`config.mk`:
```
export PLATFORM = asap7
export DESIGN_NAME = data_bus_ctrl
export DESIGN_NICKNAME = d
export VERILOG_FILES = /design/src/rtl/bus_pkg.sv /design/src/rtl/bus_addr_decode.sv /design/src/rtl/data_bus_ctrl.sv
export SDC_FILE = /design/constraint.sdc
export NUM_CORES = 1
export LEC_CHECK = 0
export ABC_CLOCK_PERIOD_IN_PS = 415
export BUFFER_PORTS_ARGS = -buffer_cell BUFx2_ASAP7_75t_R
export CORE_MARGIN = 1.5
export CORE_UTILIZATION = 53
export CORNER = TC
export CTS_CLUSTER_SIZE = 30
export DETAILED_ROUTE_END_ITERATION = 12
export GPL_ROUTABILITY_DRIVEN = 0
export HOLD_SLACK_MARGIN = 6.0
export PLACE_DENSITY = 0.85
export SLEW_MARGIN = 20
export SYNTH_ARGS = -nofsm -noshare
export SYNTH_HDL_FRONTEND = slang
export SYNTH_SLANG_ARGS = --single-unit
```
`constraint.sdc`:
```
# times in ps, capacitances in fF
create_clock -name Clock -period 415 [get_ports Clock]
set_clock_uncertainty 10 [all_clocks]
set_input_delay 20.75 -clock Clock [delete_from_list [all_inputs] [get_ports Clock]]
set_output_delay 20.75 -clock Clock [all_outputs]
set_load 5 [all_outputs]
```
`src/rtl/bus_pkg.sv`:
```
// Shared definitions for the data-bus controller slice.
//   - Default bus geometry used as parameter defaults.
//   - Device index constants for the standard device map.
//   - FSM state type for the controller.
package bus_pkg;

  localparam int unsigned BUS_DATA_W   = 16;
  localparam int unsigned BUS_ADDR_W   = 16;
  localparam int unsigned BUS_DEV_BITS = 4;

  localparam int unsigned DEV_MEM = 0;
  localparam int unsigned DEV_FP  = 1;

  typedef enum logic [1:0] {
    IDLE,
    ACCESS,
    ERR
  } bus_state_t;

endpackage

```
`src/rtl/bus_addr_decode.sv`:
```
// Combinational address decoder for the data bus.
//   DataAddr : CPU address
//   dev      : device index (upper DEV_BITS of DataAddr)
//   mapped   : dev selects an attached device (dev < NUM_DEV)
//   dev_sel  : one-hot select, all-zero when unmapped
//   dev_addr : device-local address (lower address bits)
import bus_pkg::*;

module bus_addr_decode #(
  parameter int unsigned ADDR_W   = BUS_ADDR_W,
  parameter int unsigned DEV_BITS = BUS_DEV_BITS,
  parameter int unsigned NUM_DEV  = 2
) (
  input  logic [ADDR_W-1:0]          DataAddr,
  output logic [DEV_BITS-1:0]        dev,
  output logic                       mapped,
  output logic [NUM_DEV-1:0]         dev_sel,
  output logic [ADDR_W-DEV_BITS-1:0] dev_addr
);

  always_comb begin
    dev      = DataAddr[ADDR_W-1 -: DEV_BITS];
    dev_addr = DataAddr[ADDR_W-DEV_BITS-1:0];
    mapped   = (32'(dev) < NUM_DEV);
    dev_sel  = '0;
    for (int unsigned i = 0; i < NUM_DEV; i++) begin
      dev_sel[i] = mapped && (32'(dev) == i);
    end
  end

endmodule

```
`src/rtl/data_bus_ctrl.sv`:
```
// Data-bus controller between the pipeline data-memory port and NUM_DEV
// memory-mapped devices.
//   Clock/Resetn           : clock, async active-low reset
//   ReadData/WriteData     : CPU request strobes (write wins if both high)
//   BusIn/DataAddr         : CPU write data and address
//   BusOut                 : read data to CPU
//   Waitreq                : CPU holds its request while high
//   BusErr                 : one-cycle pulse on an erroring completion
//   ErrValid/ErrAddr/ErrClr: sticky first-error capture and its clear
//   DevSel/DevRead/DevWrite: one-hot select and strobes to devices
//   DevAddr/DevWData       : device-local address and write data
//   DevRData/DevWait       : flattened device read data and wait requests
import bus_pkg::*;

module data_bus_ctrl #(
  parameter int unsigned DATA_W   = BUS_DATA_W,
  parameter int unsigned ADDR_W   = BUS_ADDR_W,
  parameter int unsigned DEV_BITS = BUS_DEV_BITS,
  parameter int unsigned NUM_DEV  = 2,
  parameter int unsigned TIMEOUT  = 15
) (
  input  logic                       Clock,
  input  logic                       Resetn,
  input  logic                       ReadData,
  input  logic                       WriteData,
  input  logic [DATA_W-1:0]          BusIn,
  input  logic [ADDR_W-1:0]          DataAddr,
  output logic [DATA_W-1:0]          BusOut,
  output logic                       Waitreq,
  output logic                       BusErr,
  output logic                       ErrValid,
  output logic [ADDR_W-1:0]          ErrAddr,
  input  logic                       ErrClr,
  output logic [NUM_DEV-1:0]         DevSel,
  output logic                       DevRead,
  output logic                       DevWrite,
  output logic [ADDR_W-DEV_BITS-1:0] DevAddr,
  output logic [DATA_W-1:0]          DevWData,
  input  logic [NUM_DEV*DATA_W-1:0]  DevRData,
  input  logic [NUM_DEV-1:0]         DevWait
);

  localparam int unsigned CNT_W = $clog2(TIMEOUT + 1);
  localparam logic [CNT_W-1:0] CNT_LIMIT = CNT_W'(TIMEOUT);

  bus_state_t          state_q, state_d;
  logic [CNT_W-1:0]    wait_cnt_q, wait_cnt_d;
  logic [DATA_W-1:0]   last_rdata_q, last_rdata_d;
  logic                err_valid_q, err_valid_d;
  logic [ADDR_W-1:0]   err_addr_q, err_addr_d;

  logic [DEV_BITS-1:0] dec_dev;
  logic                dec_mapped;
  logic [NUM_DEV-1:0]  dec_sel;

  logic                req, is_rd, is_wr;
  logic                drive, complete;
  logic [DATA_W-1:0]   sel_rdata;
  logic                sel_wait;

  bus_addr_decode #(
    .ADDR_W   (ADDR_W),
    .DEV_BITS (DEV_BITS),
    .NUM_DEV  (NUM_DEV)
  ) u_decode (
    .DataAddr (DataAddr),
    .dev      (dec_dev),
    .mapped   (dec_mapped),
    .dev_sel  (dec_sel),
    .dev_addr (DevAddr)
  );

  // dec_dev is fully represented by dec_sel; it is kept for visibility only.
  logic unused_dev;
  assign unused_dev = ^dec_dev;

  // Mux the selected device's wait and read data through the one-hot select.
  always_comb begin
    sel_rdata = '0;
    sel_wait  = 1'b0;
    for (int unsigned i = 0; i < NUM_DEV; i++) begin
      if (dec_sel[i]) begin
        sel_rdata = DevRData[i*DATA_W +: DATA_W];
        sel_wait  = DevWait[i];
      end
    end
  end

  always_comb begin
    req   = ReadData | WriteData;
    is_wr = WriteData;
    is_rd = ReadData & ~WriteData;

    state_d    = state_q;
    wait_cnt_d = wait_cnt_q;
    drive      = 1'b0;
    complete   = 1'b0;
    Waitreq    = 1'b0;
    BusErr     = 1'b0;

    unique case (state_q)
      IDLE: begin
        if (req) begin
          if (dec_mapped) begin
            drive = 1'b1;
            if (sel_wait) begin
              Waitreq    = 1'b1;
              wait_cnt_d = CNT_W'(1);
              state_d    = ACCESS;
            end else begin
              complete = 1'b1;
            end
          end else begin
            BusErr = 1'b1;
          end
        end
      end
      ACCESS: begin
        if (!req || !dec_mapped) begin
          state_d    = IDLE;
          wait_cnt_d = '0;
        end else begin
          drive = 1'b1;
          if (!sel_wait) begin
            complete   = 1'b1;
            state_d    = IDLE;
            wait_cnt_d = '0;
          end else if (wait_cnt_q == CNT_LIMIT) begin
            Waitreq = 1'b1;
            state_d = ERR;
          end else begin
            Waitreq    = 1'b1;
            wait_cnt_d = wait_cnt_q + 1'b1;
          end
        end
      end
      ERR: begin
        BusErr     = 1'b1;
        state_d    = IDLE;
        wait_cnt_d = '0;
      end
      default: begin
        state_d    = IDLE;
        wait_cnt_d = '0;
      end
    endcase

    // Strobes and handshake outputs are forced low for the whole reset
    // assertion, not just from the next edge.
    if (!Resetn) begin
      drive    = 1'b0;
      complete = 1'b0;
      Waitreq  = 1'b0;
      BusErr   = 1'b0;
    end
  end

  always_comb begin
    DevSel   = drive ? dec_sel : '0;
    DevRead  = drive & is_rd;
    DevWrite = drive & is_wr;
    DevWData = BusIn;

    if (complete && is_rd) begin
      BusOut = sel_rdata;
    end else if (BusErr) begin
      BusOut = '0;
    end else begin
      BusOut = last_rdata_q;
    end

    last_rdata_d = (complete && is_rd) ? sel_rdata : last_rdata_q;

    err_valid_d = err_valid_q;
    err_addr_d  = err_addr_q;
    if (ErrClr) begin
      err_valid_d = 1'b0;
      err_addr_d  = '0;
    end else if (BusErr && !err_valid_q) begin
      err_valid_d = 1'b1;
      err_addr_d  = DataAddr;
    end

    ErrValid = err_valid_q;
    ErrAddr  = err_addr_q;
  end

  always_ff @(posedge Clock or negedge Resetn) begin
    if (!Resetn) begin
      state_q      <= IDLE;
      wait_cnt_q   <= '0;
      last_rdata_q <= '0;
      err_valid_q  <= 1'b0;
      err_addr_q   <= '0;
    end else begin
      state_q      <= state_d;
      wait_cnt_q   <= wait_cnt_d;
      last_rdata_q <= last_rdata_d;
      err_valid_q  <= err_valid_d;
      err_addr_q   <= err_addr_d;
    end
  end

endmodule

```
==> results of run 1 <==
layer usage:
| metal | up-vias | share of wire, % | GRT usage, % |
|---|---|---|---|
| M1 | 1249 | - | - |
| M2 | 1685 | 31 | 16.52 |
| M3 | 232 | 51 | 18.09 |
| M4 | 100 | 9.8 | 2.407 |
| M5 | 6 | 7.8 | 3.773 |
| M6 | 0 | 0 | 0.1403 |
| M7 | - | 0 | 0 |
cells by family (layout without fill, tap and decap cells):
kind of cell	count (synthesis)	count (layout)
buffers and inverters	76	191
xor gates and xnor gates	1	1
and+or+nand+nor	109	109
other	1	39
DFF	39	39
AOI/OAI and AO/OA	79	79
synthesized netlist by cell type (all sizes together):
cell	count
OAI22	1
AOI21	2
OAI21	5
OA211	18
OR4	4
AO21	33
OR2	1
AND4	2
OR3	3
NAND3	1
OR5	4
AO211	1
TIEHI	1
INV	29
NOR2	24
NAND2	20
OA21	17
DFFASRHQN	39
BUF	47
XNOR2	1
AO31	1
AND3	16
AND2	33
OA221	1
NOR3	1
worst paths after layout:
kind | from | end | slack (ps) | cells past startpoint
max reg2reg | state_q[1] | ErrAddr[12] | 107 | 7
max | state_q[1] | BusOut[1] | 22 | 7
min | ErrClr | ErrAddr[10] | 9 | 3
max in group asynchronous | Resetn | state_q[0] | 340 | 4
min in group asynchronous | Resetn | ErrAddr[12] | 20 | 4
min reg2reg | last_rdata_q[4] | last_rdata_q[4] | 55 | 2
per-stage QoR:
step	hold WS [ps]	cells	utilization [%]	total power, mW
after global placement	31.60	469	65.19	0.2345
after global routing	6.002	520	70.62	0.3025
final	8.825	520	70.62	0.2925
after CTS	6.136	509	69.32	0.2925
after floorplan	-10.41	343	-	0.2125
after detailed placement	31.60	469	65.19	0.2358
flip-flops by register name, summed over array words and instances (netlist names):
signal and flops:
ErrAddr 16, state_q 2, wait_cnt_q 4, ErrValid 1, last_rdata_q 16
worst register-to-register path: stages, from the launching register on:
cell,delay [ps]
DFFASRHQNx1,67
BUFx3,26
OAI21x1,16
NAND3x1,24
BUFx3,37
INVx1,22
NAND2x1,58
AO21x1,32
power breakdown:
part | internal, mW | total, mW | switching, mW
Sequential | 0.104 | 0.113 | 0.00887
Clock | 0.0167 | 0.0540 | 0.0373
Combinational | 0.0601 | 0.126 | 0.0659
cell usage in the layout (no fill, tap or decap), types with 3 or more instances in the layout:
cell type	Yosys	layout
DFFASRHQNx1	39	39
OR5x1	4	4
INVx1	28	28
OR4x1	3	3
NAND2x1	20	20
OA21x2	17	17
TIEHIx1	1	39
BUFx3	1	14
AND3x1	16	16
AO21x1	33	33
AND2x2	33	33
OAI21x1	5	5
BUFx2	42	145
NOR2x1	24	24
OR3x1	3	3
OA211x2	18	18
layout make-up:
cell class | count | area, µm²
fill | 392 | 20.85
multi-input combinational | 189 | 18.44
sequential | 39 | 14.78
timing repair buffer | 154 | 11.50
tap | 62 | 1.808
tie | 39 | 1.706
inverter | 29 | 1.283
clock buffer | 6 | 0.4374
clock inverter | 2 | 0.1458
what timing repair did:
action                                 CTS  global route
endpoints found under the hold margin   54            11
hold buffers                            31             3
setup buffers                            1             8
setup endpoints to repair               11             7
==> metrics.txt, run 1 <==
# TYPE chip_impl_metric gauge
chip_impl_metric{name="number_of_design_rule_violations_left_after_detail_routing",unit=""} 0
chip_impl_info{name="cts_tree",value="done"} 1
chip_impl_metric{name="synth_area_per_cell",unit="µm²"} 0.1262
chip_impl_metric{name="worstPathMaxFanout",unit=""} 22
chip_impl_metric{name="worst_slack",unit="ps"} 21.98
chip_impl_metric{name="grt-ovfl-total",unit=""} 0
chip_impl_metric{name="worst_ir_drop_vdd",unit="V"} 0.001562
chip_impl_info{name="synth_comb_area_leader",value="simple AND/OR/NAND/NOR gates"} 1
chip_impl_metric{name="numClockSinks",unit=""} 39
chip_impl_metric{name="floorplan.io_pins",unit=""} 138
chip_impl_metric{name="groute.usage.overall",unit="%"} 8.415
chip_impl_metric{name="route.layer.m2.wl",unit="µm"} 291
chip_impl_metric{name="fin_tns_setup",unit="ps"} 0
chip_impl_metric{name="synth.ff_latch_count",unit=""} 39
chip_impl_metric{name="max_stage_delay_on_crit_path",unit="ps"} 67
chip_impl_metric{name="worst_slew_pin_tran",unit="ps"} 121.8
chip_impl_metric{name="design_area",unit="µm²"} 50.11
chip_impl_metric{name="layout-area-overhead-vs-synth",unit="%"} 30.19
chip_impl_metric{name="timing.critical_path.buf_inv",unit=""} 3
chip_impl_metric{name="synth_xor_area_share",unit="%"} 0.4167
chip_impl_info{name="run_status",value="completed"} 1
chip_impl_metric{name="placement.io_buffers",unit=""} 105
chip_impl_metric{name="setup_violations",unit=""} 0
chip_impl_metric{name="postCtsResizedCells",unit=""} 0
chip_impl_metric{name="static_leakage_power",unit="nW"} 38.96
chip_impl_info{name="yosys-top-cells-area",value="DFFASRHQNx1 38%, BUFx2 8.0%, AND2x2 7.5%, AO21x1 7.5%, NOR2x1 5.5%"} 1
chip_impl_metric{name="drive_above_1_share",unit="%"} 51.75
chip_impl_metric{name="m4_length",unit="µm"} 91
chip_impl_metric{name="cp_data_arrival_time",unit="ps"} 362
chip_impl_metric{name="placement_rows",unit=""} 31
chip_impl_info{name="worst_path_max_delay_cell",value="DFFASRHQNx1"} 1
chip_impl_metric{name="required_arrival_time_at_the_worst_endpoint",unit="ps"} 384
chip_impl_info{name="start_kind",value="flip-flop"} 1
chip_impl_metric{name="yosys_warnings",unit=""} 1
chip_impl_metric{name="floorplan_die_area",unit="µm²"} 132.8
chip_impl_metric{name="die-height",unit="µm"} 11.52
chip_impl_metric{name="area_after_dpl",unit="µm²"} 46.26
chip_impl_metric{name="grt_first_pass_wirelength",unit="µm"} 1485
chip_impl_metric{name="h_tree_lvl_count",unit=""} 2
chip_impl_info{name="clock-root-buffer",value="BUFx2"} 1
chip_impl_metric{name="dp_hpwl",unit="µm"} 681.2
chip_impl_metric{name="max_slew_headroom",unit="%"} 61.94
chip_impl_metric{name="via_count",unit=""} 3272
chip_impl_metric{name="firstDrtPassIters",unit=""} 3
chip_impl_metric{name="synth_seq_area_share",unit="%"} 38.41
chip_impl_metric{name="die_w",unit="µm"} 11.52
chip_impl_metric{name="syn_inst",unit=""} 305
chip_impl_metric{name="clk_transition_reported_paths",unit="ps"} 39
chip_impl_metric{name="routed_wirelength",unit="µm"} 931
chip_impl_metric{name="m3_length",unit="µm"} 475
chip_impl_info{name="cell_accounting_for_the_most_synthesized_area",value="DFFASRHQNx1"} 1
chip_impl_metric{name="clk_latency",unit="ps"} 54
chip_impl_metric{name="nets",unit=""} 528
chip_impl_metric{name="grt_start_max_net_pins",unit=""} 43
chip_impl_metric{name="maxClockFrequency",unit="MHz"} 2544
chip_impl_metric{name="route.antenna.remaining_nets",unit=""} 0
chip_impl_info{name="crit_type",value="reg2out"} 1
chip_impl_metric{name="hold_violations",unit=""} 0
chip_impl_metric{name="drv_slew",unit=""} 0
chip_impl_metric{name="detail_route.wl_per_cell",unit="µm"} 1.790
chip_impl_metric{name="dr.first_iter.drc_count",unit=""} 77
chip_impl_metric{name="placeableCoreArea",unit="µm²"} 70.96
chip_impl_metric{name="synth.top_cell.area_share",unit="%"} 38.41
chip_impl_metric{name="synth.lib_cells_used.distinct",unit=""} 31
chip_impl_metric{name="route.detailed.vias_per_inst",unit=""} 6.292
chip_impl_info{name="crit_path_end_kind",value="output port"} 1
chip_impl_metric{name="syn_area",unit="µm²"} 38.49
chip_impl_metric{name="number_of_global_route_vias_before_repair",unit=""} 3141
chip_impl_metric{name="cts_made_buffers",unit=""} 5
chip_impl_info{name="path_delay_family",value="buffers and inverters"} 1
chip_impl_metric{name="max_cap_viol_count",unit=""} 0
chip_impl_metric{name="detailedPlace.worstSlack",unit="ps"} 57.61
chip_impl_metric{name="finalCriticalPeriod",unit="ps"} 393.0
chip_impl_info{name="crit_chain",value="INVx1 > OR4x2 > AO211x2 > BUFx6f > NAND2x1 > OA211x2 > BUFx2"} 1
chip_impl_metric{name="antenna_fix_cells",unit=""} 0
chip_impl_metric{name="final.period_utilization",unit="%"} 94.70
chip_impl_info{name="setup_repair_after_global_routing_missed_its_margin",value="no"} 1
chip_impl_metric{name="initial_core_util",unit="%"} 54.24
chip_impl_metric{name="power_per_cell_area",unit="nW/µm²"} 5838
chip_impl_metric{name="post_synth_fa_ha_maj_area_fraction",unit="%"} 0
chip_impl_metric{name="synth_compound_gate_area_share",unit="%"} 21.78
chip_impl_info{name="hp-class",value="in2reg"} 1
chip_impl_metric{name="synth_simple_gate_area_share",unit="%"} 25.72
chip_impl_metric{name="clockBufferDepth",unit=""} 2
(Power assumes the default switching activity.)
==> run 2: changes to the inputs <==
- ABC_CLOCK_PERIOD_IN_PS: 415 -> 355
- CORE_UTILIZATION: 53 -> 25
- PLACE_DENSITY: 0.85 -> 0.48
- clock period: 415 -> 355 ps (I/O delays scaled with it)
==> run 2 against run 1 <==
  * Design area increased by 5.9%
  * Setup slack got worse by 11 ps
  * Routed wire length increased by 11%
  * Sequential share of layout area decreased by 1.6 points
  * First-iteration DRC count unchanged
  * Non-clock buffer count increased by 2
  * Clock-buffer cell count increased by 1
  * Critical path type unchanged
  * Largest cell class unchanged
==> metrics.txt, run 2 (synthesis gave the netlist of run 1 again) <==
# TYPE chip_impl_metric gauge
chip_impl_metric{name="finalCriticalPeriod",unit="ps"} 343.8
chip_impl_metric{name="floorplan.io_pins",unit=""} 138
chip_impl_metric{name="required_arrival_time_at_the_worst_endpoint",unit="ps"} 327
chip_impl_info{name="worst_path_max_delay_cell",value="DFFASRHQNx1"} 1
chip_impl_metric{name="power.total",unit="mW"} 0.3870
chip_impl_metric{name="worst_slew_pin_tran",unit="ps"} 133.8
chip_impl_metric{name="setup_violations",unit=""} 0
chip_impl_metric{name="floorplan_die_area",unit="µm²"} 237.4
chip_impl_info{name="cts_tree",value="done"} 1
chip_impl_info{name="busiest_layer",value="M2"} 1
chip_impl_info{name="crit_type",value="reg2out"} 1
chip_impl_info{name="path_delay_family",value="buffers and inverters"} 1
chip_impl_info{name="crit-reg2reg-launch",value="state_q[1]"} 1
chip_impl_info{name="crit_chain",value="INVx2 > OR4x2 > AO211x2 > BUFx10 > NAND2x2 > OA211x2 > BUFx2"} 1
chip_impl_metric{name="final.period_utilization",unit="%"} 96.84
chip_impl_metric{name="via_count",unit=""} 3244
chip_impl_metric{name="drv_slew",unit=""} 0
chip_impl_metric{name="dr.first_iter.drc_count",unit=""} 77
chip_impl_metric{name="multi_input_comb_area",unit="µm²"} 19.38
chip_impl_metric{name="firstDrtPassIters",unit=""} 3
chip_impl_info{name="run_status",value="completed"} 1
chip_impl_metric{name="nets",unit=""} 530
chip_impl_metric{name="dp_hpwl",unit="µm"} 741.5
chip_impl_metric{name="route.antenna.remaining_nets",unit=""} 0
chip_impl_info{name="clock-root-buffer",value="BUFx4"} 1
chip_impl_metric{name="antenna_fix_cells",unit=""} 0
chip_impl_info{name="rr_endpoint",value="wait_cnt_q[3]"} 1
chip_impl_metric{name="use_m3",unit="%"} 8.966
chip_impl_metric{name="number_of_design_rule_violations_left_after_detail_routing",unit=""} 0
chip_impl_metric{name="fillers",unit=""} 781
chip_impl_metric{name="die_w",unit="µm"} 15.41
chip_impl_metric{name="area.sequential",unit="µm²"} 14.78
chip_impl_metric{name="number_of_global_route_vias_before_repair",unit=""} 3077
chip_impl_metric{name="maxClockFrequency",unit="MHz"} 2909
chip_impl_metric{name="max_cap_viol_count",unit=""} 0
chip_impl_info{name="start_kind",value="flip-flop"} 1
chip_impl_metric{name="grt_first_pass_wirelength",unit="µm"} 1593
chip_impl_metric{name="hold_violations",unit=""} 0
chip_impl_metric{name="cp_data_arrival_time",unit="ps"} 316
chip_impl_metric{name="max_stage_delay_on_crit_path",unit="ps"} 66
chip_impl_metric{name="die-height",unit="µm"} 15.41
chip_impl_info{name="hp-class",value="in2async"} 1
chip_impl_metric{name="drive_above_1_share",unit="%"} 55.65
chip_impl_metric{name="max_slew_headroom",unit="%"} 58.20
chip_impl_metric{name="final.hold.worst_slack",unit="ps"} 3.589
chip_impl_metric{name="groute.usage.overall",unit="%"} 5.086
chip_impl_metric{name="worst_ir_drop_vdd",unit="V"} 0.001867
chip_impl_metric{name="static_leakage_power",unit="nW"} 42.18
chip_impl_metric{name="initial_core_util",unit="%"} 25.62
chip_impl_metric{name="fin_tns_setup",unit="ps"} 0
chip_impl_metric{name="grtUsagem4",unit="%"} 2.062
chip_impl_metric{name="reg2reg_setup_slack",unit="ps"} 69
chip_impl_metric{name="grt_start_max_net_pins",unit=""} 49
chip_impl_metric{name="detail_route.wl_per_cell",unit="µm"} 1.876
chip_impl_metric{name="routed_wirelength",unit="µm"} 1032
chip_impl_metric{name="cts_made_buffers",unit=""} 5
chip_impl_metric{name="numClockSinks",unit=""} 39
chip_impl_metric{name="clockBufferDepth",unit=""} 2
chip_impl_metric{name="power_per_cell_area",unit="nW/µm²"} 7294
chip_impl_info{name="layout.cells.most_common",value="BUFx2"} 1
chip_impl_metric{name="route.detailed.vias_per_inst",unit=""} 5.898
chip_impl_metric{name="placement.io_buffers",unit=""} 105
chip_impl_metric{name="h_tree_lvl_count",unit=""} 2
chip_impl_metric{name="worstPathMaxFanout",unit=""} 12
chip_impl_metric{name="layout-area-overhead-vs-synth",unit="%"} 37.84
chip_impl_metric{name="worst-r2r-cell-count",unit=""} 6
chip_impl_metric{name="clk_latency",unit="ps"} 56
chip_impl_metric{name="timing.critical_path.buf_inv",unit=""} 3
chip_impl_metric{name="placement_rows",unit=""} 45
chip_impl_info{name="crit_path_end_kind",value="output port"} 1
chip_impl_metric{name="grt-ovfl-total",unit=""} 0
chip_impl_metric{name="placeableCoreArea",unit="µm²"} 150.2
chip_impl_info{name="setup_repair_after_global_routing_missed_its_margin",value="no"} 1
chip_impl_info{name="most-common-layout-cells",value="130 x BUFx2, 39 x DFFASRHQNx1, 39 x TIEHIx1"} 1
chip_impl_metric{name="clk_transition_reported_paths",unit="ps"} 23
chip_impl_metric{name="groute.layer.m2.usage",unit="%"} 11.64
run 2: cell count changes in the layout (fill, tap and decap cells not counted), moves of 2 or more:
| cell | previous run | this run |
|---|---|---|
| BUFx8 | 0 | 2 |
| BUFx4 | 0 | 5 |
| NAND2x1 | 20 | 4 |
| BUFx10 | 0 | 2 |
| BUFx3 | 14 | 21 |
| NAND2x2 | 0 | 16 |
| BUFx2 | 145 | 130 |
run 2: worst register-to-register path, delay by kind of cell (launching register included):
family | cells | stage delay (ps)
and+or+nand+nor | 3 | 149
buffers and inverters | 2 | 34
AOI/OAI and AO/OA | 1 | 10
DFF | 1 | 66
run 2: cell type report:
type,count,share of cell area [%]
clock buffer,7,1.676
clock inverter,1,0.1374
inverter,29,2.446
multi-input combinational,189,36.52
sequential,39,27.86
tap,90,4.946
tie,39,3.215
timing repair buffer,156,23.19
run 2: worst max path at each step:
stage	from	end	cells past startpoint
2_1_floorplan	state_q[1]	BusOut[10]	6
3_3_place_gp	DataAddr[13]	BusOut[15]	8
3_5_place_dp	DataAddr[13]	BusOut[10]	8
4_1_cts	state_q[1]	BusOut[10]	7
5_1_grt	state_q[1]	BusOut[10]	7
6_report	state_q[1]	BusOut[15]	7
run 2: report_power, final:
group	switching [mW]	internal (mW)
registers	0.0145	0.122
clock network	0.0441	0.0478
logic	0.0784	0.0805
total	0.137	0.250
run 2: metrics by stage:
step                worst slack, ps  util, %  std cells  cell area [µm²]
finish                        11.21    35.31        550            53.06
global route                  1.337    35.31        550            53.06
CTS                           1.077    34.06        545            51.18
detailed placement            28.22    31.49        499            47.31
global placement              31.57    31.49        499            47.31
floorplan                     61.45        -        343            40.15
run 2: what timing repair did:
action,4_1_cts,5_1_grt
cloned,0,2
resized for setup,2,35
hold buffers,37,2
pin swaps,1,2
hold endpoints to repair,58,2
setup buffers,1,1
endpoints found under the setup margin,16,16
run 2: routing by layer:
metal | part of all wire [%] | wire length (µm)
M7 | 0 | 0
M6 | 0 | 0
M5 | 6.2 | 64
M4 | 8.9 | 92
M3 | 43 | 442
M2 | 42 | 432
==> run 3: changes to the inputs <==
- ABC_AREA: not set -> 1
==> run 3 against run 2 <==
  * Clock power about the same
  * Synthesized area decreased by 2.2%
  * Final cell count increased by 0.55%
==> metrics.txt, run 3 <==
# TYPE chip_impl_metric gauge
chip_impl_info{name="run_status",value="completed"} 1
chip_impl_metric{name="grt_first_pass_wirelength",unit="µm"} 1517
chip_impl_metric{name="worst-r2r-cell-count",unit=""} 6
chip_impl_metric{name="initial_core_util",unit="%"} 25.96
chip_impl_metric{name="drive_above_1_share",unit="%"} 44.09
chip_impl_metric{name="numClockSinks",unit=""} 39
chip_impl_info{name="layout.cells.most_common",value="BUFx2"} 1
chip_impl_metric{name="area.sequential",unit="µm²"} 14.78
chip_impl_metric{name="setup_violations",unit=""} 0
chip_impl_metric{name="required_arrival_time_at_the_worst_endpoint",unit="ps"} 327
chip_impl_metric{name="drv_slew",unit=""} 0
chip_impl_metric{name="die_w",unit="µm"} 15.27
chip_impl_metric{name="nets",unit=""} 535
chip_impl_metric{name="placement.io_buffers",unit=""} 105
chip_impl_metric{name="final.period_utilization",unit="%"} 96.84
chip_impl_metric{name="worst_slew_pin_tran",unit="ps"} 191.7
chip_impl_metric{name="m4_length",unit="µm"} 76
chip_impl_metric{name="static_leakage_power",unit="nW"} 36.54
chip_impl_info{name="cts_tree",value="done"} 1
chip_impl_info{name="rr_endpoint",value="last_rdata_q[10]"} 1
chip_impl_metric{name="worst_ir_drop_vdd",unit="V"} 0.001951
chip_impl_metric{name="dp.cells",unit=""} 487
chip_impl_info{name="crit-reg2reg-launch",value="state_q[1]"} 1
chip_impl_info{name="postSynth.topFlopCell",value="DFFASRHQNx1"} 1
chip_impl_metric{name="number_of_global_route_vias_before_repair",unit=""} 3138
chip_impl_metric{name="floorplan_die_area",unit="µm²"} 233.1
chip_impl_metric{name="detail_route.wl_per_cell",unit="µm"} 1.741
chip_impl_metric{name="synth.ff_latch_count",unit=""} 39
chip_impl_metric{name="async_flop_share",unit="%"} 100.0
chip_impl_metric{name="synth_seq_area_share",unit="%"} 39.29
chip_impl_info{name="hp-class",value="in2async"} 1
chip_impl_metric{name="synth.top_cell.area_share",unit="%"} 39.29
chip_impl_metric{name="antenna_fix_cells",unit=""} 0
chip_impl_metric{name="number_of_design_rule_violations_left_after_detail_routing",unit=""} 0
chip_impl_metric{name="detailedPlace.worstSlack",unit="ps"} 53.75
chip_impl_metric{name="worst_slack",unit="ps"} 11.22
chip_impl_metric{name="dp_hpwl",unit="µm"} 741
chip_impl_metric{name="placement_rows",unit=""} 44
chip_impl_metric{name="path_depth",unit=""} 7
chip_impl_metric{name="groute.usage.overall",unit="%"} 5.132
chip_impl_info{name="crit_path_end_kind",value="output port"} 1
chip_impl_metric{name="route.layer.m2.wl",unit="µm"} 361
chip_impl_metric{name="grt-ovfl-total",unit=""} 0
chip_impl_info{name="post_synth_most_frequent_cells",value="59 x NAND2x1, 39 x DFFASRHQNx1, 33 x BUFx2, 29 x INVx1, 25 x NOR2x1"} 1
chip_impl_metric{name="yosys_warnings",unit=""} 1
chip_impl_metric{name="syn_area",unit="µm²"} 37.63
chip_impl_metric{name="die-height",unit="µm"} 15.27
chip_impl_metric{name="max_slew_headroom",unit="%"} 40.08
chip_impl_metric{name="cp_data_arrival_time",unit="ps"} 316
chip_impl_info{name="clock-root-buffer",value="BUFx4"} 1
chip_impl_info{name="crit_chain",value="NAND2x1 > OR4x1 > NOR2x2 > BUFx6f > NAND2x1 > AOI21x1 > BUFx2"} 1
chip_impl_metric{name="layout-area-overhead-vs-synth",unit="%"} 37.89
chip_impl_metric{name="route.detailed.vias_per_inst",unit=""} 5.664
chip_impl_info{name="cell_accounting_for_the_most_synthesized_area",value="DFFASRHQNx1"} 1
chip_impl_metric{name="hold_violations",unit=""} 0
chip_impl_metric{name="finalCriticalPeriod",unit="ps"} 343.8
chip_impl_metric{name="finalNonFillerCells",unit=""} 553
chip_impl_metric{name="synth.lib_cells_used.distinct",unit=""} 27
chip_impl_info{name="worst_path_max_delay_cell",value="DFFASRHQNx1"} 1
chip_impl_info{name="most-common-layout-cells",value="160 x BUFx2, 59 x NAND2x1, 39 x DFFASRHQNx1, 39 x TIEHIx1, 29 x INVx1"} 1
chip_impl_metric{name="maxClockFrequency",unit="MHz"} 2909
chip_impl_metric{name="placeableCoreArea",unit="µm²"} 145.0
chip_impl_metric{name="max_cap_viol_count",unit=""} 0
chip_impl_info{name="start_kind",value="flip-flop"} 1
chip_impl_metric{name="syn_inst",unit=""} 292
chip_impl_metric{name="timing.critical_path.buf_inv",unit=""} 2
chip_impl_metric{name="dr.first_iter.drc_count",unit=""} 60
chip_impl_info{name="path_delay_family",value="simple AND/OR/NAND/NOR gates"} 1
chip_impl_metric{name="routed_wirelength",unit="µm"} 963
chip_impl_metric{name="clk_latency",unit="ps"} 57
chip_impl_metric{name="fillers",unit=""} 758
chip_impl_metric{name="max_stage_delay_on_crit_path",unit="ps"} 78
chip_impl_metric{name="grt_start_max_net_pins",unit=""} 40
chip_impl_info{name="crit_type",value="reg2out"} 1
chip_impl_metric{name="worstPathMaxFanout",unit=""} 12
chip_impl_info{name="post-synth-top-count-cell",value="NAND2x1"} 1
chip_impl_metric{name="clockBufferDepth",unit=""} 2
chip_impl_metric{name="synth_area_per_cell",unit="µm²"} 0.1289
chip_impl_info{name="most_prevalent_standard_cell_on_the_critical_path",value="NAND2x1"} 1
chip_impl_metric{name="floorplan.io_pins",unit=""} 138
chip_impl_info{name="yosys-top-cells-area",value="DFFASRHQNx1 39%, NAND2x1 14%, BUFx2 6.4%, AOI21x1 6.2%, NOR2x1 5.8%"} 1
chip_impl_metric{name="power_per_cell_area",unit="nW/µm²"} 7268
chip_impl_metric{name="m3_length",unit="µm"} 441
chip_impl_metric{name="clk_transition_reported_paths",unit="ps"} 24
chip_impl_metric{name="cts_made_buffers",unit=""} 5
chip_impl_metric{name="final.hold.worst_slack",unit="ps"} 4.893
chip_impl_metric{name="firstDrtPassIters",unit=""} 4
chip_impl_metric{name="reg2reg_setup_slack",unit="ps"} 99
chip_impl_metric{name="multi_input_comb_area",unit="µm²"} 17.99
chip_impl_metric{name="h_tree_lvl_count",unit=""} 2
chip_impl_metric{name="route.antenna.remaining_nets",unit=""} 0
chip_impl_metric{name="via_count",unit=""} 3132
chip_impl_metric{name="fin_util",unit="%"} 35.79
## run 3: cell type report
cell class | count | area share (%)
Tap cell | 88 | 4.945
Timing Repair Buffer | 168 | 23.94
Clock buffer | 7 | 1.714
Multi-Input combinational cell | 179 | 34.67
Inverter | 32 | 2.810
Clock inverter | 1 | 0.1405
Tie cell | 39 | 3.287
Sequential cell | 39 | 28.49
## run 3: worst min-delay path, stage by stage
cell	delay (ps)
BUFx2	13
BUFx2	20
BUFx3	58
## run 3: through the flow
| stage | instance area (µm²) | total power [mW] | TNS [ps] |
|---|---|---|---|
| after floorplan | 39.29 | 0.2487 | 0 |
| after global placement | 46.58 | 0.2804 | 0 |
| after detailed placement | 46.58 | 0.2807 | 0 |
| after CTS | 51.79 | 0.3832 | 0 |
| after global routing | 51.89 | 0.3936 | -2.086 |
| final | 51.89 | 0.3771 | 0 |
## run 3: worst max path at each step
stage / startpoint / to / slack (ps)
after floorplan: state_q[1] / BusOut[10] / 87
after global placement: DataAddr[12] / BusOut[13] / 57
after detailed placement: DataAddr[12] / BusOut[13] / 54
after CTS: state_q[1] / BusOut[15] / 2
after global routing: state_q[1] / BusOut[13] / -0.7
final: state_q[1] / BusOut[7] / 11
## run 3: timing repair
| item | 4_1_cts | 5_1_grt |
|---|---|---|
| resized for setup | 0 | 1 |
| setup buffers | 2 | 1 |
| endpoints found under the hold margin | 71 | 0 |
| hold buffers | 55 | 0 |
| endpoints found under the setup margin | 16 | 16 |
| pin swaps | 1 | 1 |
## run 3: cells by family after synthesis
group	count (synthesis)	share of synthesized area (%)
AND/OR/NAND/NOR	102	25.96
AO/OA/AOI/OAI	77	21.85
buffers and inverters	73	12.79
flip-flops	39	39.29
other	1	0.1162
## run 3: routing by layer
metal | global-route usage (%) | up-vias | part of all wire (%)
M7 | 0 | - | 0
M4 | 1.796 | 101 | 7.9
M3 | 10.13 | 160 | 46
M2 | 10.30 | 1646 | 37
M1 | - | 1223 | -
M6 | 0.02737 | 0 | 0
M5 | 2.889 | 2 | 8.5
## run 3: power breakdown
| part | total, mW | switching (mW) | internal, mW |
|---|---|---|---|
| Sequential | 0.133 | 0.00662 | 0.127 |
| Combinational | 0.152 | 0.0909 | 0.0607 |
| Clock | 0.0921 | 0.0444 | 0.0478 |
